[src/rtl/idct_pkg.sv]
// Shared constants, FSM state type and transposed-address helper for the IDCT transpose controller.
package idct_pkg;

    localparam int DW  = 16;
    localparam int N   = 8;
    localparam int AW  = 6;
    localparam int BLK = N * N;

    typedef enum logic {
        FILL  = 1'b0,
        DRAIN = 1'b1
    } state_t;

    // Row-major counter -> column-major RAM address: 0,8,..,56,1,9,..,63
    function automatic logic [AW-1:0] tr_addr(input logic [AW-1:0] cnt);
        return {cnt[2:0], cnt[5:3]};
    endfunction

endpackage

[src/rtl/idct_transpose_ctrl_if.sv]
// Row-stage input, column-stage output and transpose-RAM port bundle.
// master = surrounding pipeline/RAM, slave = the controller.
interface idct_transpose_ctrl_if #(parameter int DW = idct_pkg::DW);

    logic          in_valid;
    logic          in_ready;
    logic [DW-1:0] in_data;
    logic          out_valid;
    logic          out_ready;
    logic [DW-1:0] out_data;
    logic          out_last;
    logic          ram_wr_rd;
    logic [DW-1:0] ram_data_in;
    logic [5:0]    ram_wr_addr;
    logic [5:0]    ram_rd_addr;
    logic [DW-1:0] ram_data_out;

    modport master (
        output in_valid, in_data, out_ready, ram_data_out,
        input  in_ready, out_valid, out_data, out_last,
               ram_wr_rd, ram_data_in, ram_wr_addr, ram_rd_addr
    );

    modport slave (
        input  in_valid, in_data, out_ready, ram_data_out,
        output in_ready, out_valid, out_data, out_last,
               ram_wr_rd, ram_data_in, ram_wr_addr, ram_rd_addr
    );

endinterface

[src/rtl/idct_out_fifo2.sv]
// 2-entry synchronous FIFO; head visible the cycle after push, no added latency on pop.
// Push while full is dropped unless a pop happens the same cycle; pop while empty is ignored.
module idct_out_fifo2 #(
    parameter int W = 17
) (
    input  logic         clk,
    input  logic         rst,
    input  logic         i_push,
    input  logic [W-1:0] i_push_dat,
    input  logic         i_pop,
    output logic         o_vld,
    output logic [W-1:0] o_dat,
    output logic [1:0]   o_cnt
);

    logic [W-1:0] r_mem [2];
    logic         r_wp;
    logic         r_rp;
    logic [1:0]   r_cnt;
    logic         w_pop;
    logic         w_push;

    assign w_pop  = i_pop && (r_cnt != 2'd0);
    assign w_push = i_push && ((r_cnt != 2'd2) || w_pop);

    always_ff @(posedge clk or posedge rst) begin
        if (rst) begin
            r_mem[0] <= '0;
            r_mem[1] <= '0;
            r_wp     <= 1'b0;
            r_rp     <= 1'b0;
            r_cnt    <= 2'd0;
        end else begin
            if (w_push) begin
                r_mem[r_wp] <= i_push_dat;
                r_wp        <= ~r_wp;
            end
            if (w_pop) begin
                r_rp <= ~r_rp;
            end
            case ({w_push, w_pop})
                2'b10:   r_cnt <= r_cnt + 2'd1;
                2'b01:   r_cnt <= r_cnt - 2'd1;
                default: r_cnt <= r_cnt;
            endcase
        end
    end

    assign o_vld = (r_cnt != 2'd0);
    assign o_dat = r_mem[r_rp];
    assign o_cnt = r_cnt;

endmodule

[src/rtl/idct_transpose_ctrl.sv]
// Transpose-RAM controller: writes an 8x8 block row-major, streams it back column-major; first output 2 cycles after DRAIN entry, then 1/cycle.
// Back-pressure: in_ready low while draining; reads stall when the 2-entry buffer is full. Optional status ports: IDCT_TRANSPOSE_STATUS_EN.
module idct_transpose_ctrl
    import idct_pkg::*;
(
    input  logic                  clk,
    input  logic                  rst,
    idct_transpose_ctrl_if.slave  io_bus
`ifdef IDCT_TRANSPOSE_STATUS_EN
    ,
    output logic [15:0]           o_blk_cnt,
    output logic                  o_busy
`endif
);

    state_t        r_state;
    logic [AW-1:0] r_wr_cnt;
    logic [AW-1:0] r_rd_cnt;
    logic          r_rd_all;
    logic          r_inflight;
    logic          r_inflight_last;
    logic          r_in_rdy;

    logic          w_acc;
    logic          w_pop;
    logic          w_issue;
    logic          w_fifo_vld;
    logic          w_fifo_last;
    logic [DW-1:0] w_fifo_dat;
    logic [1:0]    w_fifo_cnt;

    assign w_acc = io_bus.in_valid && r_in_rdy;
    assign w_pop = w_fifo_vld && io_bus.out_ready;

    // Occupancy counts a same-cycle pop as freed space so a steady drain sustains one read per cycle.
    assign w_issue = (r_state == DRAIN) && !r_rd_all &&
                     (({1'b0, w_fifo_cnt} + {2'b00, r_inflight} - {2'b00, w_pop}) < 3'd2);

    always_ff @(posedge clk or posedge rst) begin
        if (rst) begin
            r_state         <= FILL;
            r_wr_cnt        <= '0;
            r_rd_cnt        <= '0;
            r_rd_all        <= 1'b0;
            r_inflight      <= 1'b0;
            r_inflight_last <= 1'b0;
            r_in_rdy        <= 1'b0;
        end else begin
            r_inflight      <= w_issue;
            r_inflight_last <= w_issue && (r_rd_cnt == AW'(BLK - 1));
            case (r_state)
                FILL: begin
                    r_in_rdy <= 1'b1;
                    if (w_acc) begin
                        r_wr_cnt <= r_wr_cnt + AW'(1);
                        if (r_wr_cnt == AW'(BLK - 1)) begin
                            r_state  <= DRAIN;
                            r_in_rdy <= 1'b0;
                        end
                    end
                end
                DRAIN: begin
                    if (w_issue) begin
                        r_rd_cnt <= r_rd_cnt + AW'(1);
                        if (r_rd_cnt == AW'(BLK - 1)) begin
                            r_rd_all <= 1'b1;
                        end
                    end
                    if (w_pop && w_fifo_last) begin
                        r_state  <= FILL;
                        r_rd_cnt <= '0;
                        r_rd_all <= 1'b0;
                        r_in_rdy <= 1'b1;
                    end
                end
                default: r_state <= FILL;
            endcase
        end
    end

    // RAM data_out is valid the cycle after issue; the last flag travels alongside it.
    idct_out_fifo2 #(.W(DW + 1)) u_out_fifo (
        .clk        (clk),
        .rst        (rst),
        .i_push     (r_inflight),
        .i_push_dat ({r_inflight_last, io_bus.ram_data_out}),
        .i_pop      (w_pop),
        .o_vld      (w_fifo_vld),
        .o_dat      ({w_fifo_last, w_fifo_dat}),
        .o_cnt      (w_fifo_cnt)
    );

    assign io_bus.in_ready    = r_in_rdy;
    assign io_bus.ram_wr_rd   = w_acc;
    assign io_bus.ram_data_in = io_bus.in_data;
    assign io_bus.ram_wr_addr = r_wr_cnt;
    assign io_bus.ram_rd_addr = tr_addr(r_rd_cnt);
    assign io_bus.out_valid   = w_fifo_vld;
    assign io_bus.out_data    = w_fifo_dat;
    assign io_bus.out_last    = w_fifo_vld && w_fifo_last;

`ifdef IDCT_TRANSPOSE_STATUS_EN
    logic [15:0] r_blk_cnt;

    always_ff @(posedge clk or posedge rst) begin
        if (rst) begin
            r_blk_cnt <= '0;
        end else if (w_pop && w_fifo_last) begin
            r_blk_cnt <= r_blk_cnt + 16'd1;
        end
    end

    assign o_blk_cnt = r_blk_cnt;
    assign o_busy    = (r_state == DRAIN) || (r_wr_cnt != '0);
`endif

endmodule

[src/flat_wrapper.sv]
// flat-port wrapper written by rule: the top's interface ports become plain ports
module idct_transpose_ctrl_flat import idct_pkg::*;
  (clk, rst, io_bus_in_valid, io_bus_in_data, io_bus_out_ready, io_bus_ram_data_out, io_bus_in_ready, io_bus_out_valid, io_bus_out_data, io_bus_out_last, io_bus_ram_wr_rd, io_bus_ram_data_in, io_bus_ram_wr_addr, io_bus_ram_rd_addr);
  idct_transpose_ctrl_if #(.DW(16)) io_bus_i ();
  input  logic clk;
  input  logic rst;
  input wire logic [$bits(io_bus_i.in_valid)-1:0] io_bus_in_valid;
  input wire logic [$bits(io_bus_i.in_data)-1:0] io_bus_in_data;
  input wire logic [$bits(io_bus_i.out_ready)-1:0] io_bus_out_ready;
  input wire logic [$bits(io_bus_i.ram_data_out)-1:0] io_bus_ram_data_out;
  output wire logic [$bits(io_bus_i.in_ready)-1:0] io_bus_in_ready;
  output wire logic [$bits(io_bus_i.out_valid)-1:0] io_bus_out_valid;
  output wire logic [$bits(io_bus_i.out_data)-1:0] io_bus_out_data;
  output wire logic [$bits(io_bus_i.out_last)-1:0] io_bus_out_last;
  output wire logic [$bits(io_bus_i.ram_wr_rd)-1:0] io_bus_ram_wr_rd;
  output wire logic [$bits(io_bus_i.ram_data_in)-1:0] io_bus_ram_data_in;
  output wire logic [$bits(io_bus_i.ram_wr_addr)-1:0] io_bus_ram_wr_addr;
  output wire logic [$bits(io_bus_i.ram_rd_addr)-1:0] io_bus_ram_rd_addr;
  assign io_bus_i.in_valid = io_bus_in_valid;
  assign io_bus_i.in_data = io_bus_in_data;
  assign io_bus_i.out_ready = io_bus_out_ready;
  assign io_bus_i.ram_data_out = io_bus_ram_data_out;
  assign io_bus_in_ready = io_bus_i.in_ready;
  assign io_bus_out_valid = io_bus_i.out_valid;
  assign io_bus_out_data = io_bus_i.out_data;
  assign io_bus_out_last = io_bus_i.out_last;
  assign io_bus_ram_wr_rd = io_bus_i.ram_wr_rd;
  assign io_bus_ram_data_in = io_bus_i.ram_data_in;
  assign io_bus_ram_wr_addr = io_bus_i.ram_wr_addr;
  assign io_bus_ram_rd_addr = io_bus_i.ram_rd_addr;
  idct_transpose_ctrl u_core (.clk(clk), .rst(rst), .io_bus(io_bus_i));
endmodule
[config.mk]
export PLATFORM = ihp-sg13g2
export DESIGN_NAME = idct_transpose_ctrl_flat
export DESIGN_NICKNAME = d
export VERILOG_FILES = /design/src/rtl/idct_pkg.sv /design/src/rtl/idct_transpose_ctrl_if.sv /design/src/rtl/idct_out_fifo2.sv /design/src/rtl/idct_transpose_ctrl.sv /design/src/flat_wrapper.sv
export SDC_FILE = /design/constraint.sdc
export NUM_CORES = 1
export LEC_CHECK = 0
export ABC_AREA = 1
export BUFFER_PORTS_ARGS = -buffer_cell sg13g2_buf_4
export CAP_MARGIN = 15
export CORE_MARGIN = 24
export CORE_UTILIZATION = 48
export DETAILED_ROUTE_END_ITERATION = 8
export GPL_ROUTABILITY_DRIVEN = 1
export PLACE_DENSITY = 0.78
export REMOVE_ABC_BUFFERS = 1
export SKIP_CTS_REPAIR_TIMING = 1
export SYNTH_ARGS = -nofsm -noshare
export SYNTH_HDL_FRONTEND = slang
export SYNTH_HIERARCHICAL = 1
export SYNTH_SLANG_ARGS = --single-unit
export TNS_END_PERCENT = 50
[constraint.sdc]
create_clock -name clk -period 1 [get_ports clk]
set_input_delay 0.2 -clock clk [delete_from_list [all_inputs] [get_ports clk]]
set_output_delay 0.2 -clock clk [all_outputs]
set_load 0.02 [all_outputs]
[ihp-sg13g2_excerpts/config.mk]
# Some lines of ihp-sg13g2/config.mk
# A value set with ?= is a default, which the design's own settings replace.
export DONT_USE_CELLS += \
sg13g2_lgcp_1 \
sg13g2_sighold \
sg13g2_slgcp_1 \
sg13g2_dfrbp_2
export IO_PLACER_V ?= Metal2
export IO_PLACER_H ?= Metal3
export MIN_ROUTING_LAYER    ?= Metal2
export MAX_ROUTING_LAYER    ?= Metal5
[ihp-sg13g2_excerpts/tech.lef]
# Some lines of ihp-sg13g2/lef/sg13g2_tech.lef
LAYER Metal2
  TYPE ROUTING ;
  DIRECTION VERTICAL ;
  PITCH 0.48 ;
  WIDTH 0.20 ;
END Metal2
LAYER Metal3
  TYPE ROUTING ;
  DIRECTION HORIZONTAL ;
  PITCH 0.42 ;
  WIDTH 0.20 ;
END Metal3
LAYER Metal4
  TYPE ROUTING ;
  DIRECTION VERTICAL ;
  PITCH 0.48 ;
  WIDTH 0.20 ;
END Metal4
LAYER Metal5
  TYPE ROUTING ;
  DIRECTION HORIZONTAL ;
  PITCH 0.42 ;
  WIDTH 0.20 ;
END Metal5
# Some lines of ihp-sg13g2/lef/sg13g2_stdcell.lef
SITE CoreSite
  CLASS CORE ;
  SIZE 0.48 BY 3.78 ;
END CoreSite
[ihp-sg13g2_excerpts/setRC.tcl]
# Some lines of ihp-sg13g2/setRC.tcl
# Resistance in kohm and capacitance in pF, per um of wire. Final timing uses extracted values instead.
set_layer_rc -layer Metal2 -resistance 2.53519E-03 -capacitance 1.69121E-04
set_layer_rc -layer Metal3 -resistance 1.54329E-03 -capacitance 1.82832E-04
set_layer_rc -layer Metal4 -resistance 6.31424E-04 -capacitance 1.66454E-04
set_layer_rc -layer Metal5 -resistance 6.84051E-04 -capacitance 8.57431E-05
set_wire_rc -signal -resistance 2.07259E-03 -capacitance 1.73072E-04
set_wire_rc -clock -resistance 2.48603E-03 -capacitance 1.44812E-04
[ihp-sg13g2_excerpts/cells.lib]
/* Excerpt of the cell library that the flow read, with its values unchanged. It holds, for a
   selection of cell families, the type with the most total area after synthesis of run 1. It also
   covers part of the worst setup path after layout of run 1. Some of that path's arcs have their
   delay table, with only the index points near the path's slews and loads. Of an arc's conditions,
   only those that set its delay on the path are kept. The other tables are samples, cut to their
   first index points. Other cells, attributes and tables are omitted. */
/* ihp-sg13g2/lib/sg13g2_stdcell_typ_1p20V_25C.lib */
library (sg13g2_stdcell_typ_1p20V_25C) {
  delay_model : table_lookup;
  capacitive_load_unit (1,pf);
  leakage_power_unit : "1pW";
  time_unit : "1ns";
  voltage_unit : "1V";
  nom_temperature : 25;
  nom_voltage : 1.2;
  operating_conditions (sg13g2_stdcell_typ_1p20V_25C) {
    process : 1;
    temperature : 25;
    voltage : 1.2;
  }
  power_lut_template (POWER_7x7ds1) {
    variable_1 : input_transition_time;
    variable_2 : total_output_net_capacitance;
  }
  lu_table_template (TIMING_DELAY_7x7ds1) {
    variable_1 : input_net_transition;
    variable_2 : total_output_net_capacitance;
  }
  power_lut_template (passive_POWER_7x1ds1) {
    variable_1 : input_transition_time;
  }
  cell (sg13g2_buf_1) {
    area : 7.2576;
    cell_leakage_power : 110.317;
    pin (X) {
      direction : "output";
      function : "A";
    }
    pin (A) {
      direction : "input";
      capacitance : 0.00226339;
    }
  }
  cell (sg13g2_buf_16) {
    area : 45.36;
    pin (X) {
      direction : "output";
      function : "A";
      timing () {
        related_pin : "A";
        timing_sense : positive_unate;
        timing_type : combinational;
        cell_fall (TIMING_DELAY_7x7ds1) {
          index_1 ("0.0186, 0.0966, 0.174");
          index_2 ("0.001, 0.3744");
          values ( \
            "0.0631229, 0.12956", \
            "0.100157, 0.167888", \
            "0.124746, 0.194519" \
          );
        }
      }
    }
    pin (A) {
      direction : "input";
      capacitance : 0.0170499;
    }
  }
  cell (sg13g2_buf_8) {
    area : 23.5872;
    pin (X) {
      direction : "output";
      function : "A";
      timing () {
        related_pin : "A";
        timing_sense : positive_unate;
        timing_type : combinational;
        cell_fall (TIMING_DELAY_7x7ds1) {
          index_1 ("0.0186, 0.0966");
          index_2 ("0.001, 0.1872");
          values ( \
            "0.0630408, 0.128584", \
            "0.100198, 0.166951" \
          );
        }
      }
    }
    pin (A) {
      direction : "input";
      capacitance : 0.00856578;
    }
  }
  cell (sg13g2_dfrbpq_1) {
    area : 48.9888;
    cell_leakage_power : 510.516;
    pin (Q) {
      direction : "output";
      function : "IQ";
    }
    pin (CLK) {
      direction : "input";
      capacitance : 0.00276968;
      internal_power () {
        rise_power (passive_POWER_7x1ds1) {
          index_1 ("0.0186, 0.0966, 0.174");
          values ( \
            "0.0110468, 0.0106605, 0.0106869" \
          );
        }
      }
    }
    pin (D) {
      direction : "input";
      capacitance : 0.00141962;
    }
    pin (RESET_B) {
      direction : "input";
      capacitance : 0.00508666;
    }
    ff (IQ,IQN) {
      clear : "RESET_B'";
      clocked_on : "CLK";
      next_state : "D";
    }
  }
  cell (sg13g2_dfrbpq_2) {
    area : 50.8032;
    pin (Q) {
      direction : "output";
      function : "IQ";
      timing () {
        related_pin : "CLK";
        timing_sense : non_unate;
        timing_type : rising_edge;
        cell_rise (TIMING_DELAY_7x7ds1) {
          index_1 ("0.0186, 0.0966, 0.174");
          index_2 ("0.001, 0.0468");
          values ( \
            "0.167479, 0.239245", \
            "0.205028, 0.276785", \
            "0.230715, 0.302456" \
          );
        }
      }
    }
    pin (CLK) {
      direction : "input";
      capacitance : 0.00277906;
    }
    pin (D) {
      direction : "input";
      capacitance : 0.00142328;
    }
    pin (RESET_B) {
      direction : "input";
      capacitance : 0.00513072;
    }
    ff (IQ,IQN) {
      clear : "RESET_B'";
      clocked_on : "CLK";
      next_state : "D";
    }
  }
  cell (sg13g2_inv_2) {
    area : 7.2576;
    pin (Y) {
      direction : "output";
      function : "!(A)";
      timing () {
        related_pin : "A";
        timing_sense : negative_unate;
        timing_type : combinational;
        cell_fall (TIMING_DELAY_7x7ds1) {
          index_1 ("0.0186, 0.0966, 0.174");
          index_2 ("0.001, 0.0468, 0.078");
          values ( \
            "0.0173028, 0.0716669, 0.106156", \
            "0.0342181, 0.117249, 0.15504", \
            "0.0429622, 0.15119, 0.195612" \
          );
        }
      }
    }
    pin (A) {
      direction : "input";
      capacitance : 0.00567488;
    }
  }
  cell (sg13g2_mux2_1) {
    area : 18.144;
    cell_leakage_power : 246.339;
    pin (X) {
      direction : "output";
      function : "(!S*A0)+(S*A1)";
      timing () {
        related_pin : "S";
        timing_sense : negative_unate;
        timing_type : combinational;
        when : "(A0 * !A1)";
        cell_fall (TIMING_DELAY_7x7ds1) {
          index_1 ("0.0186, 0.0966, 0.174");
          index_2 ("0.001, 0.0234");
          values ( \
            "0.138607, 0.204684", \
            "0.171992, 0.237997", \
            "0.193266, 0.259153" \
          );
        }
      }
    }
    pin (A0) {
      direction : "input";
      capacitance : 0.00278055;
    }
    pin (A1) {
      direction : "input";
      capacitance : 0.00288461;
    }
    pin (S) {
      direction : "input";
      capacitance : 0.00505031;
    }
  }
  cell (sg13g2_nand2_1) {
    area : 7.2576;
    cell_leakage_power : 81.2456;
    pin (Y) {
      direction : "output";
      function : "!(A*B)";
      internal_power () {
        related_pin : "B";
        rise_power (POWER_7x7ds1) {
          index_1 ("0.0186, 0.0966");
          index_2 ("0.001, 0.0234, 0.039");
          values ( \
            "0.00191815, 0.00206323, 0.00203896", \
            "0.00176814, 0.00192937, 0.00193448" \
          );
        }
      }
    }
    pin (A) {
      direction : "input";
      capacitance : 0.00288593;
    }
    pin (B) {
      direction : "input";
      capacitance : 0.00297812;
    }
  }
  cell (sg13g2_nand2_2) {
    area : 10.8864;
    pin (Y) {
      direction : "output";
      function : "!(A*B)";
      timing () {
        related_pin : "A";
        timing_sense : negative_unate;
        timing_type : combinational;
        cell_rise (TIMING_DELAY_7x7ds1) {
          index_1 ("0.0186, 0.0966");
          index_2 ("0.001, 0.0468");
          values ( \
            "0.0204448, 0.0866931", \
            "0.0389719, 0.129352" \
          );
        }
      }
    }
    pin (A) {
      direction : "input";
      capacitance : 0.00559162;
    }
    pin (B) {
      direction : "input";
      capacitance : 0.00571313;
    }
  }
}
# After elaboration in Yosys (flattened, before gate mapping)
# Index checks and enable logic that the tools add are counted.
dict set report word_totals {
  register_bits 55
  out_inout_bits 48
  wordCells 72
  input_bits 36
}
dict set report classes {
  n_reduce_logical 19
  n_bitwise 5
  magnitude_cmp 4
  mux 20
  n_addsub 6
  n_eq_ne 6
}
# cell count
set ops {}
lappend ops {{17-bit two-way mux} 4}
lappend ops {{34-bit bitwise mux} 1}
lappend ops {{17-bit demux with 1-bit select} 1}
lappend ops {{6-bit by 1-bit adder with 6-bit output (second input constant)} 2}
lappend ops {{6-bit equality test (second input constant)} 2}
lappend ops {{6-bit two-way mux} 2}
lappend ops {{1-bit logical AND} 10}
lappend ops {{1-bit two-way mux} 9}
lappend ops {{2-bit nonzero test} 4}
lappend ops {{2-bit greater-or-equal comparator (second input constant)} 2}
lappend ops {{2-bit != test (second input constant)} 2}
lappend ops {{1-bit NOT with 2-bit output} 2}
lappend ops {{1-bit case mux with 2 select lines} 2}
lappend ops {{2-bit case mux with 2 select lines} 1}
lappend ops {{2-bit AND reduction} 2}
lappend ops {{2-bit by 1-bit adder with 3-bit output} 1}
lappend ops {{3-bit by 2-bit less-than comparator with 1-bit output (second input constant)} 1}
lappend ops {{1-bit NOT} 3}
lappend ops {{3-bit AND reduction} 1}
lappend ops {{3-bit by 1-bit subtractor with 3-bit output} 1}
lappend ops {{2-bit by 1-bit adder with 2-bit output (second input constant)} 1}
lappend ops {{2-bit by 1-bit equality test with 1-bit output (second input constant)} 1}
lappend ops {{2-bit equality test (second input constant)} 1}
lappend ops {{2-bit by 1-bit less-than comparator with 1-bit output (second input constant)} 1}
lappend ops {{other kinds (3)} 3}

# Depth between registers and ports, before layout
# Gate-level depths: netlist of run 1.
dict set report depth {
  ltp_word 7
  depth_mapped 12
  depth_no_buf 10
}

# By module
# The synthesis of run 1 kept the hierarchy.
# module cells_each n_inst area_per_inst_um2
set modules_own_cells {}
lappend modules_own_cells {idct_out_fifo2 197 1 3499.9}
lappend modules_own_cells {idct_transpose_ctrl 116 1 1683.8}

# Worst setup path after synthesis of run 1
# Ideal clock, no wire load.
dict set report synth_timing {
  path_kind {flip-flop to flip-flop}
  from {reg u_core.u_out_fifo.r_cnt[1], in the netlist u_core/u_out_fifo/o_cnt[1]}
  to {reg u_core.u_out_fifo.r_wp}
  stages_incl_launch_ff 12
  arrival_time_ps 1065
  path_slack_ps -185
  t_required_ps 880
  cell_sequence {dfrbpq_1 -> inv_1 -> nand2_1 -> nand2_2 -> inv_2 -> inv_4 -> nand3_1 -> buf_8 -> nand3_1 -> buf_8 -> buf_8 -> nor2b_2}
}
dict set report synth_via {
  elab_chain_len 5
  elab_cells_between_ends 6
}
# item line_no
set synth_rtl {}
lappend synth_rtl {{start, declared} idct_out_fifo2.sv:19} ;# logic [1:0] r_cnt;
lappend synth_rtl {{start signal, assigned} idct_out_fifo2.sv:42} ;# 2'b10: r_cnt <= r_cnt + 2'd1;
lappend synth_rtl {{start signal, assigned} idct_out_fifo2.sv:43} ;# 2'b01: r_cnt <= r_cnt - 2'd1;
lappend synth_rtl {{start signal, assigned} idct_out_fifo2.sv:44} ;# default: r_cnt <= r_cnt;
lappend synth_rtl {{2-bit nonzero test} idct_out_fifo2.sv:49} ;# assign o_vld = (r_cnt != 2'd0);
lappend synth_rtl {{via io_bus_out_valid} flat_wrapper.sv:12} ;# output wire logic [$bits(io_bus_i.out_valid)-1:0] io_bus_out_valid;
lappend synth_rtl {{1-bit logical AND} idct_transpose_ctrl.sv:33} ;# assign w_pop = w_fifo_vld && io_bus.out_ready;
lappend synth_rtl {{via u_core.w_pop} idct_transpose_ctrl.sv:25} ;# logic w_pop;
lappend synth_rtl {{1-bit logical AND} idct_out_fifo2.sv:23} ;# assign w_pop = i_pop && (r_cnt != 2'd0);
lappend synth_rtl {{1-bit logical OR} idct_out_fifo2.sv:24} ;# assign w_push = i_push && ((r_cnt != 2'd2) || w_pop);
lappend synth_rtl {{1-bit logical AND} idct_out_fifo2.sv:24}
lappend synth_rtl {{end signal, assigned} idct_out_fifo2.sv:36} ;# r_wp <= ~r_wp;
lappend synth_rtl {{end, declared} idct_out_fifo2.sv:17} ;# logic r_wp;
# The timed path passes the listed nets, and every way through them passes these cells.
# A chain may end at the register's enable or synchronous reset.

# Final worst setup path of run 1
dict set report layout_timing {
  from {reg u_core.u_out_fifo.r_rp}
  to {out io_bus_out_last}
}
dict set report layout_via {
  elab_chain_len 5
}
# item line_no
set layout_rtl {}
lappend layout_rtl {{start, declared} idct_out_fifo2.sv:18} ;# logic r_rp;
lappend layout_rtl {{start signal, assigned} idct_out_fifo2.sv:39} ;# r_rp <= ~r_rp;
lappend layout_rtl {{1-bit NOT with 2-bit output (not written as such)} idct_out_fifo2.sv:50} ;# assign o_dat = r_mem[r_rp];
lappend layout_rtl {{17-bit two-way mux (not written as such) (3 in series)} idct_out_fifo2.sv:50}
lappend layout_rtl {{via u_core.w_fifo_last} idct_transpose_ctrl.sv:28} ;# logic w_fifo_last;
lappend layout_rtl {{1-bit logical AND} idct_transpose_ctrl.sv:100} ;# assign io_bus.out_last = w_fifo_vld && w_fifo_last;
lappend layout_rtl {{end, declared} flat_wrapper.sv:14} ;# output wire logic [$bits(io_bus_i.out_last)-1:0] io_bus_out_last;
# The timed path passes the listed nets, and every way through them passes these cells. The select of a mux whose other input is x is not followed.

# The excerpt's cells in the synthesized netlist of run 1
# lib_cell count area_um2
set synth_cells_by_type {}
lappend synth_cells_by_type {dfrbpq_1 55 2694.4}
lappend synth_cells_by_type {nand2_1 85 616.9}
lappend synth_cells_by_type {mux2_1 17 308.4}
lappend synth_cells_by_type {nand2_2 17 185.1}
lappend synth_cells_by_type {buf_1 24 174.2}
lappend synth_cells_by_type {buf_8 3 70.8}
lappend synth_cells_by_type {buf_16 1 45.4}
lappend synth_cells_by_type {inv_2 2 14.5}
lappend synth_cells_by_type {{other types (18)} 109 1074.1}
lappend synth_cells_by_type {{all cells} 313 5183.7}

# Cell delays on the worst setup path of the routed design of run 1
# With extracted wires. A load is pins plus wire; the timer also models wire resistance, so a delay can differ from the table's value at that load.
dict set report layout_path_start {
  path_kind {flip-flop to output port}
  launch_clk_at_ns 0.2329
}
# lib_cell pins edges input_wire_delay_ns input_slew_ns load_cap_pF cell_delay_ns
set layout_arcs {}
lappend layout_arcs {dfrbpq_2 {CLK -> Q} {rise -> rise} 0.0000 0.0500 0.0230 0.2170}
lappend layout_arcs {mux2_1 {S -> X} {rise -> fall} 0.0004 0.0586 0.0102 0.1828}
lappend layout_arcs {nand2_2 {A -> Y} {fall -> rise} 0.0002 0.0544 0.0066 0.0385}
lappend layout_arcs {inv_2 {A -> Y} {rise -> fall} 0.0001 0.0299 0.0154 0.0381}
lappend layout_arcs {buf_8 {A -> X} {fall -> fall} 0.0002 0.0305 0.0227 0.0763}
lappend layout_arcs {buf_16 {A -> X} {fall -> fall} 0.0004 0.0241 0.0262 0.0701}
dict set report layout_path_end {
  arrival_time_ns 0.8573
  t_required_ns 0.8000
  path_slack_ns -0.0573
}

==> impl_summary.log, run 1 <==
[metrics] result of the run: complete, but fails checks
[metrics] failing checks: negative setup slack
[metrics] final-layout setup total negative slack: -1.65 ns
[metrics] ratio of final minimum period to clock period: 106%
[metrics] standard-cell rows: 26
[metrics] top library cells by usage in the layout, fill and taps aside: sg13g2_buf_4, sg13g2_nand2_1, sg13g2_dfrbpq_1
[metrics] share of total power in the clock network: 8.6%
[metrics] Pint: 6.44 mW
[metrics] switching pwr: 2.65 mW
[metrics] Clock Path Buffers: 2
[metrics] critical path type: flip-flop to output port
[metrics] Buffers & Inverters on Critical Path: 3
[metrics] Avg Cell Area, Syn: 16.6 um^2
[metrics] number of library cell types mapped by synthesis: 26
[metrics] startpoint types: flip-flop
[metrics] sum of net half-perimeters after detailed placement: 7740 um
[metrics] cell area power density: 1410 nW/um^2
[metrics] post-synthesis instance total: 313
[metrics] combinational fraction of design power: 39.7%
[metrics] CP peak stage delay: 0.22 ns
[metrics] routed via count: 2330
[metrics] post-layout worst setup margin: -0.0573 ns
[metrics] maximum number of pins on one net before global-route repair: 9
[metrics] area of the mapped netlist: 5180 um^2
[metrics] count of buffers from port buffering: 51
[metrics] share of power burned in registers: 51.7%
[metrics] wire length of the first global-routing pass: 15100 um
[metrics] post-route DRC violation count: 0
[metrics] Tap Count: 0
[metrics] initial antenna violation count: 0
[metrics] Leak: 278 nW
[metrics] area post-placement: 6070 um^2
[metrics] number of max-fanout violations in the final report: 0
[metrics] unrepaired setup endpoints after global routing: yes
[metrics] Pre-Repair DR Iteration Count: 4
[metrics] layout net count: 435
[metrics] series of cell instances along the critical path: mux2_1 > nand2_2 > inv_2 > buf_8 > buf_16
[metrics] Min Hold Slack: 0.137 ns
[metrics] CTS H-tree depth: 3
[metrics] number of storage elements in the synthesis netlist: 55
[metrics] worst hold path class: input port to flip-flop
[metrics] Sw Ratio: 29.1%
[metrics] Worst path top cell family by delay: flip-flops
[metrics] number of setup violations in the final report: 58
[metrics] Slowest cell on crit path: sg13g2_dfrbpq_2
[metrics] number of antenna diodes: 0
[metrics] Data arrival, critical path: 0.86 ns
[metrics] CTS sink count: 55
[metrics] total track usage: 5.62%
[metrics] number of pins exceeding their max-slew limit in the final report: 0
[metrics] Core Footprint: 10200 um^2
[metrics] fin util: 63.5%
[metrics] Final GP Congestion: 0.535
[metrics] Max rail drop VDD: 23400 uV
[metrics] Starting Density: 50.9%
[metrics] slew at the pin closest to its max-slew limit: 0.185 ns
[metrics] total length of routed wires: 9820 um
[metrics] clock slew at reported path FFs: 0.05 ns
[metrics] Die Y-Extent: 152 um
[metrics] fraction of layout cells with a size suffix above 1: 35.9%
[metrics] critical path endpoint category: output port
[metrics] sequential cell area fraction in the yosys report: 52.0%
[metrics] post-route total power: 9.09 mW
[metrics] leading cell type in the layout, fill and taps excluded: sg13g2_buf_4
[metrics] total clock buffers created by CTS: 9
[metrics] maximum clock frequency: 946 MHz
[metrics] Die ar.: 23100 um^2
[metrics] Clk Latency, worst-skew pair: 0.24 ns
[metrics] Hold Fails Final Rpt: 0
[metrics] leftover overflow at the end of global routing: 0
[metrics] number of nets with antenna violations after routing: 0
[metrics] root buffer cell: sg13g2_buf_4
[metrics] TritonCTS clock tree: done
[metrics] slew margin rel.: 92.6%
[metrics] clock skew after layout: 0.0103 ns
[metrics] Synth warnings: 5
[metrics] critical path fanouts, max: 4
[metrics] vias per std cell: 5.85
[metrics] min cycle time layout: 1.06 ns
[metrics] max-cap violation count: 0
[metrics] via count of the first global-routing pass: 2357
[metrics] Boundary Pins: 84
[metrics] width of the die: 152 um
[metrics] post-route standard cell area excluding fillers: 6470 um^2
[metrics] growth of design area from synthesis to finish: 24.8%
[metrics] Iteration-0 DRC Markers: 142
[metrics] worst path required time: 0.80 ns
[metrics] routed length per placed instance: 24.7 um
-- cell families after synthesis --
logic type	count (synthesis)	synth area share [%]
compound gates	12	2.13
xor+xnor	8	2.24
flops	55	52.0
mux	17	5.95
simple gates	170	28.8
buf+inv	51	8.93
-- state kept, by name, indices dropped and copies added (netlist names) --
register	flops
u_core/r_inflight	1
u_core/r_inflight_last	1
u_core/u_out_fifo/o_cnt	2
u_core/u_out_fifo/r_wp	1
u_core/io_bus.ram_wr_addr	6
u_core/io_bus.in_ready	1
u_core/r_rd_all	1
u_core/r_rd_cnt	6
u_core/r_state	1
u_core/u_out_fifo/r_rp	1
u_core/u_out_fifo/r_mem	34
-- synthesized netlist by cell type --
master	number	area share, %
sg13g2_nor2b_2	3	0.74
sg13g2_nand2_2	17	3.6
sg13g2_nand3_1	15	2.6
sg13g2_a21oi_1	8	1.4
sg13g2_dfrbpq_1	55	52
sg13g2_nor2b_1	2	0.35
sg13g2_buf_8	3	1.4
sg13g2_nand4_1	35	7.4
sg13g2_buf_2	5	0.88
sg13g2_nand3b_1	2	0.49
sg13g2_nor2_1	6	0.84
sg13g2_nand2_1	85	12
sg13g2_xor2_1	3	0.84
sg13g2_mux2_1	17	6.0
sg13g2_nand2b_1	3	0.53
sg13g2_inv_4	3	0.63
sg13g2_o21ai_1	3	0.53
sg13g2_a22oi_1	1	0.21
sg13g2_inv_1	12	1.3
sg13g2_nor2_2	1	0.21
sg13g2_inv_2	2	0.28
sg13g2_xnor2_1	5	1.4
sg13g2_nor3_1	1	0.18
sg13g2_buf_16	1	0.88
sg13g2_buf_1	24	3.4
sg13g2_buf_4	1	0.28
-- final cells by class --
cell class,instances,area [um^2]
Fill cell,526,3720
Multi-Input combinational cell,207,2120
Sequential cell,55,2700
Clock buffer,9,131
Inverter,17,120
Clock inverter,1,5.44
Timing Repair Buffer,109,1400
-- stage by stage --
| step | setup WS (ns) | std cells |
|---|---|---|
| final | -0.0573 | 398 |
| after global routing | -0.130 | 398 |
| after CTS | -0.207 | 396 |
| after detailed placement | -0.134 | 386 |
| after global placement | -0.0262 | 385 |
| after floorplan | -1.12 | 279 |
-- layer usage --
metal | GRT usage (%) | vias up | wire [um]
Metal3 | 8.84 | 45 | 4250
Metal4 | 0 | 0 | 207
Metal5 | 0 | - | 0
Metal1 | - | 1240 | -
Metal2 | 14.2 | 1045 | 5360
-- final timing paths --
| path | cells past startpoint | to | from | slack (ns) |
|---|---|---|---|---|
| worst max-delay path | 5 | io_bus_out_last | u_core/u_out_fifo/r_rp | -0.06 |
| worst min-delay path | 3 | u_core/u_out_fifo/r_mem[12] | io_bus_ram_data_out[12] | 0.14 |
| worst max register to register | 11 | u_core/u_out_fifo/r_mem[21] | u_core/u_out_fifo/o_cnt[0] | -0.04 |
| worst min register to register | 2 | u_core/u_out_fifo/r_mem[23] | u_core/u_out_fifo/r_mem[23] | 0.29 |
| max in group asynchronous | 4 | u_core/u_out_fifo/r_mem[31] | rst | 0.44 |
| min in group asynchronous | 2 | u_core/r_inflight_last | rst | 0.23 |
-- worst reg2reg max path, stage by stage (launching register included) --
cell and delay, ns:
sg13g2_dfrbpq_2 0.21, sg13g2_inv_4 0.03, sg13g2_nand2_2 0.03, sg13g2_nand2_2 0.07, sg13g2_inv_4 0.05, sg13g2_inv_4 0.02
sg13g2_nand3_1 0.04, sg13g2_buf_4 0.11, sg13g2_nand3_1 0.13, sg13g2_buf_4 0.15, sg13g2_nand2_1 0.04, sg13g2_nand2_1 0.04
-- power by group through the flow --
stage / Clock, mW / Sequential [mW] / Combinational, mW
floorplan: 0 / 4.89 / 1.61
global placement: 0 / 4.69 / 3.28
detailed placement: 0 / 4.71 / 3.38
CTS: 0.802 / 4.68 / 3.39
global route: 0.881 / 4.79 / 3.94
finish: 0.782 / 4.70 / 3.61
Power figures use the tool's default switching activity.
==> inputs of run 2 (changes only) <==
- MAX_ROUTING_LAYER: default -> Metal4
==> run 2 against run 1 <==
The run still ends with negative setup slack unresolved. Non-clock buffer count rose by 1. Clock-buffer cell count is the same. Flip-flop and latch count unchanged. Worst setup slack got worse by 0.0046 ns. Sequential share of layout area shrank 0.12 points. Sequential power hardly changed. Critical path type unchanged.
==> impl_summary.log, run 2 (synthesized netlist as in run 1, its figures left out) <==
[metrics] critical path fanouts, max: 4
[metrics] max-cap violation count: 0
[metrics] wire length of the first global-routing pass: 15000 um
[metrics] Largest Register: u_core/u_out_fifo/r_mem
[metrics] number of antenna diodes: 0
[metrics] CTS sink count: 55
[metrics] Max rail drop VDD: 23400 uV
[metrics] switching pwr: 2.64 mW
[metrics] unrepaired setup endpoints after global routing: yes
[metrics] Boundary Pins: 84
[metrics] Tap Count: 0
[metrics] root buffer cell: sg13g2_buf_4
[metrics] Clock Path Buffers: 2
[metrics] number of flip-flops under the largest register name: 34
[metrics] Clk Latency, worst-skew pair: 0.23 ns
[metrics] Pint: 6.46 mW
[metrics] reg-to-reg endpoint: u_core/u_out_fifo/r_mem[19]
[metrics] leftover overflow at the end of global routing: 0
[metrics] maximum number of pins on one net before global-route repair: 9
[metrics] Reg-to-Reg Start: u_core/u_out_fifo/o_cnt[0]
[metrics] Die Y-Extent: 152 um
[metrics] number of pins exceeding their max-slew limit in the final report: 0
[metrics] Core Footprint: 10200 um^2
[metrics] Hold Fails Final Rpt: 0
[metrics] non-filler instance count after layout: 399
[metrics] clock skew after layout: 0.00864 ns
[metrics] number of max-fanout violations in the final report: 0
[metrics] post-layout worst setup margin: -0.0619 ns
[metrics] Data arrival, critical path: 0.86 ns
[metrics] top library cells by usage in the layout, fill and taps aside: sg13g2_buf_4, sg13g2_nand2_1, sg13g2_dfrbpq_1
[metrics] post-route DRC violation count: 0
[metrics] combinational fraction of design power: 39.8%
[metrics] via count of the first global-routing pass: 2369
[metrics] Pre-Repair DR Iteration Count: 4
[metrics] worst path required time: 0.80 ns
[metrics] vias per std cell: 5.81
[metrics] ratio of final minimum period to clock period: 106%
[metrics] width of the die: 152 um
[metrics] Leak: 277 nW
[metrics] failing checks: negative setup slack
[metrics] Die ar.: 23100 um^2
[metrics] layout net count: 436
[metrics] CTS H-tree depth: 3
[metrics] growth of design area from synthesis to finish: 25.1%
[metrics] worst r2r path cells: 11
[metrics] initial antenna violation count: 0
[metrics] result of the run: complete, but fails checks
[metrics] slew at the pin closest to its max-slew limit: 0.187 ns
[metrics] startpoint types: flip-flop
[metrics] Final GP Congestion: 0.664
[metrics] Sw Ratio: 29.0%
[metrics] end point of the worst hold path: u_core/u_out_fifo/r_mem[12]
[metrics] clock slew at reported path FFs: 0.05 ns
[metrics] min cycle time layout: 1.06 ns
[metrics] cell area power density: 1400 nW/um^2
[metrics] count of buffers from port buffering: 51
[metrics] total track usage: 7.77%
[metrics] share of total power in the clock network: 8.5%
[metrics] routed length per placed instance: 24.5 um
[metrics] Starting Density: 50.9%
[metrics] total length of routed wires: 9780 um
[metrics] total clock buffers created by CTS: 9
[metrics] worst hold path startpoint: io_bus_ram_data_out[12]
[metrics] number of nets with antenna violations after routing: 0
[metrics] fraction of layout cells with a size suffix above 1: 35.6%
[metrics] Placed Instances: 386
[metrics] Hold Path Stages: 3
[metrics] worst hold path class: input port to flip-flop
[metrics] maximum clock frequency: 942 MHz
[metrics] number of setup violations in the final report: 58
[metrics] worst setup slack for register-to-register paths: -0.05 ns
[metrics] standard-cell rows: 26
[metrics] sum of net half-perimeters after detailed placement: 7740 um
[metrics] Iteration-0 DRC Markers: 152
[metrics] slew margin rel.: 92.5%
[metrics] fin util: 63.7%
[metrics] TritonCTS clock tree: done
[metrics] critical path type: flip-flop to output port
[metrics] share of power burned in registers: 51.7%
[metrics] routed via count: 2320
[metrics] critical path endpoint category: output port
-- run 2: worst max-delay path by stage --
stage                                     from                          end  slack (ns)  depth (start not counted)
finish                  u_core/u_out_fifo/r_rp              io_bus_out_last       -0.06                          5
global route        u_core/u_out_fifo/o_cnt[0]  u_core/u_out_fifo/r_mem[23]       -0.13                         11
CTS                     u_core/u_out_fifo/r_rp           io_bus_out_data[0]       -0.21                          3
detailed placement  u_core/u_out_fifo/o_cnt[1]       u_core/u_out_fifo/r_wp       -0.13                         10
global placement    u_core/u_out_fifo/o_cnt[1]  u_core/u_out_fifo/r_mem[21]       -0.03                         10
floorplan           u_core/u_out_fifo/o_cnt[1]  u_core/u_out_fifo/r_mem[18]       -1.12                          9
-- run 2: metrics by stage --
step	TNS (ns)	hold slack (ns)	power, mW	cell area [um^2]	worst slack, ns
floorplan	-42.12	0.265	6.50	4830	-1.12
finish	-1.69	0.139	9.10	6490	-0.0619
detailed placement	-2.85	0.278	8.09	6070	-0.134
CTS	-6.52	0.119	8.87	6210	-0.207
global placement	-0.129	0.274	7.97	6070	-0.0262
global route	-6.22	0.116	9.63	6490	-0.131
-- run 2: cell type report --
class	count	area [um^2]
Fill cell	526	3700
Sequential cell	55	2700
Multi-Input combinational cell	207	2110
Timing Repair Buffer	110	1420
Clock buffer	9	131
Inverter	17	120
Clock inverter	1	5.44
-- run 2: power groups by stage --
stage	logic (mW)	clock network, mW	registers (mW)
2_1_floorplan	1.61	0	4.89
3_3_place_gp	3.28	0	4.69
3_5_place_dp	3.38	0	4.71
4_1_cts	3.39	0.802	4.68
5_1_grt	3.96	0.880	4.79
6_report	3.62	0.777	4.70
-- run 2: critical path, stage by stage (launching register included) --
cell and delay [ns]:
sg13g2_dfrbpq_2 0.22, sg13g2_mux2_1 0.19, sg13g2_nand2_2 0.04, sg13g2_inv_2 0.04, sg13g2_buf_8 0.08, sg13g2_buf_16 0.07
-- run 2: per-layer routing --
metal | wire [um] | up-vias | GRT usage (%)
Metal3 | 4240 | 51 | 8.86
Metal4 | 299 | 0 | 0
Metal2 | 5240 | 1029 | 14.1
Metal5 | 0 | - | -
Metal1 | - | 1240 | -
==> inputs of run 3 (changes only) <==
- ABC_AREA: 1 -> default
- CORE_UTILIZATION: 48 -> 47
- PLACE_DENSITY: 0.78 -> 0.77
==> run 3 against run 2 <==
The run still ends with negative setup slack unresolved. Largest power group unchanged. Register-to-register slack worse by 0.15 ns. Core utilization down 3.3 points. Combinational power down 57%. Via count down 20%. Sequential power down 30%. Highest routed layer unchanged. Hold slack better by 0.018 ns. Largest cell class unchanged. First-iteration DRC count down 39%. Routed wire length down 12%.
==> impl_summary.log, run 3 <==
[metrics] result of the run: complete, but fails checks
[metrics] failing checks: negative setup slack
[metrics] switching pwr: 1.21 mW
[metrics] number of library cell types mapped by synthesis: 31
[metrics] combinational fraction of design power: 27.4%
[metrics] post-synthesis instance total: 221
[metrics] total length of routed wires: 8650 um
[metrics] number of flip-flops under the largest register name: 34
[metrics] Synth warnings: 5
[metrics] number of setup violations in the final report: 61
[metrics] Iteration-0 DRC Markers: 92
[metrics] cell area power density: 936 nW/um^2
[metrics] maximum number of pins on one net before global-route repair: 9
[metrics] series of cell instances along the critical path: buf_2 > a21o_1 > a221oi_1 > buf_2 > nand4_1 > and3_1 > or3_1
[metrics] top library cells by usage in the layout, fill and taps aside: sg13g2_buf_4, sg13g2_dfrbpq_1, sg13g2_mux2_1
[metrics] most frequently used flop master after synthesis: sg13g2_dfrbpq_1
[metrics] Core Footprint: 9950 um^2
[metrics] maximum clock frequency: 836 MHz
[metrics] Starting Density: 48.5%
[metrics] routed via count: 1865
[metrics] clock skew after layout: 0.00430 ns
[metrics] worst setup slack for register-to-register paths: -0.20 ns
[metrics] total track usage: 7.34%
[metrics] Slowest cell on crit path: sg13g2_dfrbpq_2
[metrics] non-filler instance count after layout: 309
[metrics] Min Hold Slack: 0.157 ns
[metrics] slew at the pin closest to its max-slew limit: 0.224 ns
[metrics] ratio of final minimum period to clock period: 120%
[metrics] initial antenna violation count: 0
[metrics] routed length per placed instance: 28.0 um
[metrics] share of total power in the clock network: 13.9%
[metrics] Largest Register: u_core/u_out_fifo/r_mem
[metrics] number of nets with antenna violations after routing: 0
[metrics] number of max-fanout violations in the final report: 0
[metrics] Data arrival, critical path: 1.32 ns
[metrics] number of antenna diodes: 0
[metrics] width of the die: 149 um
[metrics] worst hold path class: input port to flip-flop
[metrics] max-cap violation count: 0
[metrics] Max rail drop VDD: 14900 uV
[metrics] unrepaired setup endpoints after global routing: yes
[metrics] global routing's busiest layer: Metal2
[metrics] sequential cell area fraction in the yosys report: 55.8%
[metrics] end point of the worst hold path: u_core/u_out_fifo/r_mem[32]
[metrics] worst r2r path cells: 7
[metrics] post-route DRC violation count: 0
[metrics] dominant cell type by area after synthesis: sg13g2_dfrbpq_1
[metrics] Die Y-Extent: 149 um
[metrics] clock slew at reported path FFs: 0.05 ns
[metrics] Die ar.: 22300 um^2
[metrics] startpoint types: flip-flop
[metrics] vias per std cell: 6.04
[metrics] Clk Latency, worst-skew pair: 0.23 ns
[metrics] worst path required time: 1.12 ns
[metrics] standard-cell rows: 26
[metrics] final-layout setup total negative slack: -6.42 ns
[metrics] library cell appearing most often on the critical path: sg13g2_buf_2
[metrics] Metal3 Resource Use GR: 8.72%
[metrics] post-route standard cell area excluding fillers: 6010 um^2
[metrics] CP peak stage delay: 0.20 ns
[metrics] GR Util Metal4: 0.0415%
[metrics] most frequent cell after synthesis: sg13g2_dfrbpq_1
[metrics] CTS sink count: 55
[metrics] Pint: 4.41 mW
[metrics] count of buffers from port buffering: 51
[metrics] Post-Place Worst Slack: -0.199 ns
[metrics] Placed Instances: 294
[metrics] cell types with the highest counts after synthesis: sg13g2_dfrbpq_1, sg13g2_mux2_1, sg13g2_buf_1
[metrics] Tap Count: 0
[metrics] wire length of the first global-routing pass: 13100 um
[metrics] Clock Path Buffers: 2
[metrics] Worst path top cell family by delay: simple AND/OR/NAND/NOR gates
[metrics] layout net count: 346
[metrics] total clock buffers created by CTS: 9
[metrics] share of power burned in registers: 58.7%
[metrics] number of storage elements in the synthesis netlist: 55
[metrics] CTS H-tree depth: 3
[metrics] critical path fanouts, max: 5
[metrics] worst hold path startpoint: io_bus_ram_data_out[15]
[metrics] reg-to-reg endpoint: u_core/r_rd_cnt[2]
[metrics] leftover overflow at the end of global routing: 0
[metrics] Buffers & Inverters on Critical Path: 2
[metrics] slew margin rel.: 91.1%
[metrics] growth of design area from synthesis to finish: 24.3%
[metrics] Metal2 usage: 12.9%
[metrics] min cycle time layout: 1.20 ns
[metrics] fin util: 60.4%
[metrics] area post-placement: 5690 um^2
[metrics] leading cell type in the layout, fill and taps excluded: sg13g2_buf_4
[metrics] critical path endpoint category: flip-flop
[metrics] fraction of synthesized cell area taken by the top area cell type: 55.8%
[metrics] Hold Path Stages: 2
[metrics] top cells by area in the synthesized netlist: sg13g2_dfrbpq_1, sg13g2_mux2_1, sg13g2_mux2_2
[metrics] Reg-to-Reg Start: u_core/u_out_fifo/o_cnt[1]
[metrics] area of the mapped netlist: 4830 um^2
[metrics] Final GP Congestion: 0.622
[metrics] Sw Ratio: 21.6%
[metrics] Avg Cell Area, Syn: 21.9 um^2
[metrics] Leak: 294 nW
[metrics] TritonCTS clock tree: done
[metrics] Boundary Pins: 84
[metrics] number of pins exceeding their max-slew limit in the final report: 0
[metrics] sum of net half-perimeters after detailed placement: 6900 um
[metrics] critical path type: flip-flop to flip-flop
[metrics] via count of the first global-routing pass: 2022
[metrics] Hold Fails Final Rpt: 0
[metrics] root buffer cell: sg13g2_buf_4
[metrics] fraction of layout cells with a size suffix above 1: 34.0%
[metrics] post-route total power: 5.62 mW
[metrics] post-layout worst setup margin: -0.197 ns
[metrics] Pre-Repair DR Iteration Count: 4
==> run 3: cell count changes after synthesis, moves of 4 or more <==
| cell | previous run | this run |
|---|---|---|
| sg13g2_nand3_1 | 15 | 7 |
| sg13g2_nand2_2 | 17 | 0 |
| sg13g2_nand2_1 | 85 | 11 |
| sg13g2_buf_1 | 24 | 16 |
| sg13g2_o21ai_1 | 3 | 7 |
| sg13g2_a21oi_1 | 8 | 3 |
| sg13g2_mux2_1 | 17 | 39 |
| sg13g2_nand4_1 | 35 | 2 |
| sg13g2_mux2_2 | 0 | 14 |
| sg13g2_and2_1 | 0 | 8 |
==> run 3: worst max path at each step <==
stage                             endpoint                  startpoint  depth (start not counted)  slack, ns
6_report                u_core/r_rd_cnt[2]  u_core/u_out_fifo/o_cnt[1]                          7      -0.20
4_1_cts                io_bus_out_data[11]      u_core/u_out_fifo/r_rp                          4      -0.27
3_5_place_dp            u_core/r_rd_cnt[2]  u_core/u_out_fifo/o_cnt[1]                          7      -0.20
5_1_grt                    u_core/r_rd_all  u_core/u_out_fifo/o_cnt[1]                          7      -0.26
3_3_place_gp   u_core/u_out_fifo/r_mem[13]  u_core/u_out_fifo/o_cnt[0]                          7      -0.13
2_1_floorplan  u_core/u_out_fifo/r_mem[10]  u_core/u_out_fifo/o_cnt[0]                          6      -0.80
==> run 3: area by class of cell <==
cell class / count / area (um^2)
flip-flops and latches: 55 / 2700
clock buffers: 9 / 131
multi-input cells: 134 / 1840
fillers: 490 / 3950
clock inverters: 1 / 5.44
inverters: 10 / 54.4
repair buffers: 100 / 1280
==> run 3: power by group through the flow <==
stage               clock network, mW  logic, mW  registers, mW
floorplan                           0      0.570           3.44
global placement                    0       1.32           3.32
detailed placement                  0       1.35           3.33
CTS                             0.810       1.35           3.29
global route                    0.893       1.66           3.31
finish                          0.780       1.54           3.30
==> run 3: logic make-up after synthesis <==
logic type / synth area share [%]
XOR/XNOR: 2.40
flip-flops: 55.8
multiplexers: 20.4
buffers and inverters: 6.76
AO/OA/AOI/OAI: 3.42
AND/OR/NAND/NOR: 11.2
==> run 3: metal layers <==
| metal | part of all wire, % | wire length (um) |
|---|---|---|
| Metal2 | 53 | 4600 |
| Metal3 | 46 | 3980 |
| Metal4 | 0.72 | 62 |
| Metal5 | 0 | 0 |
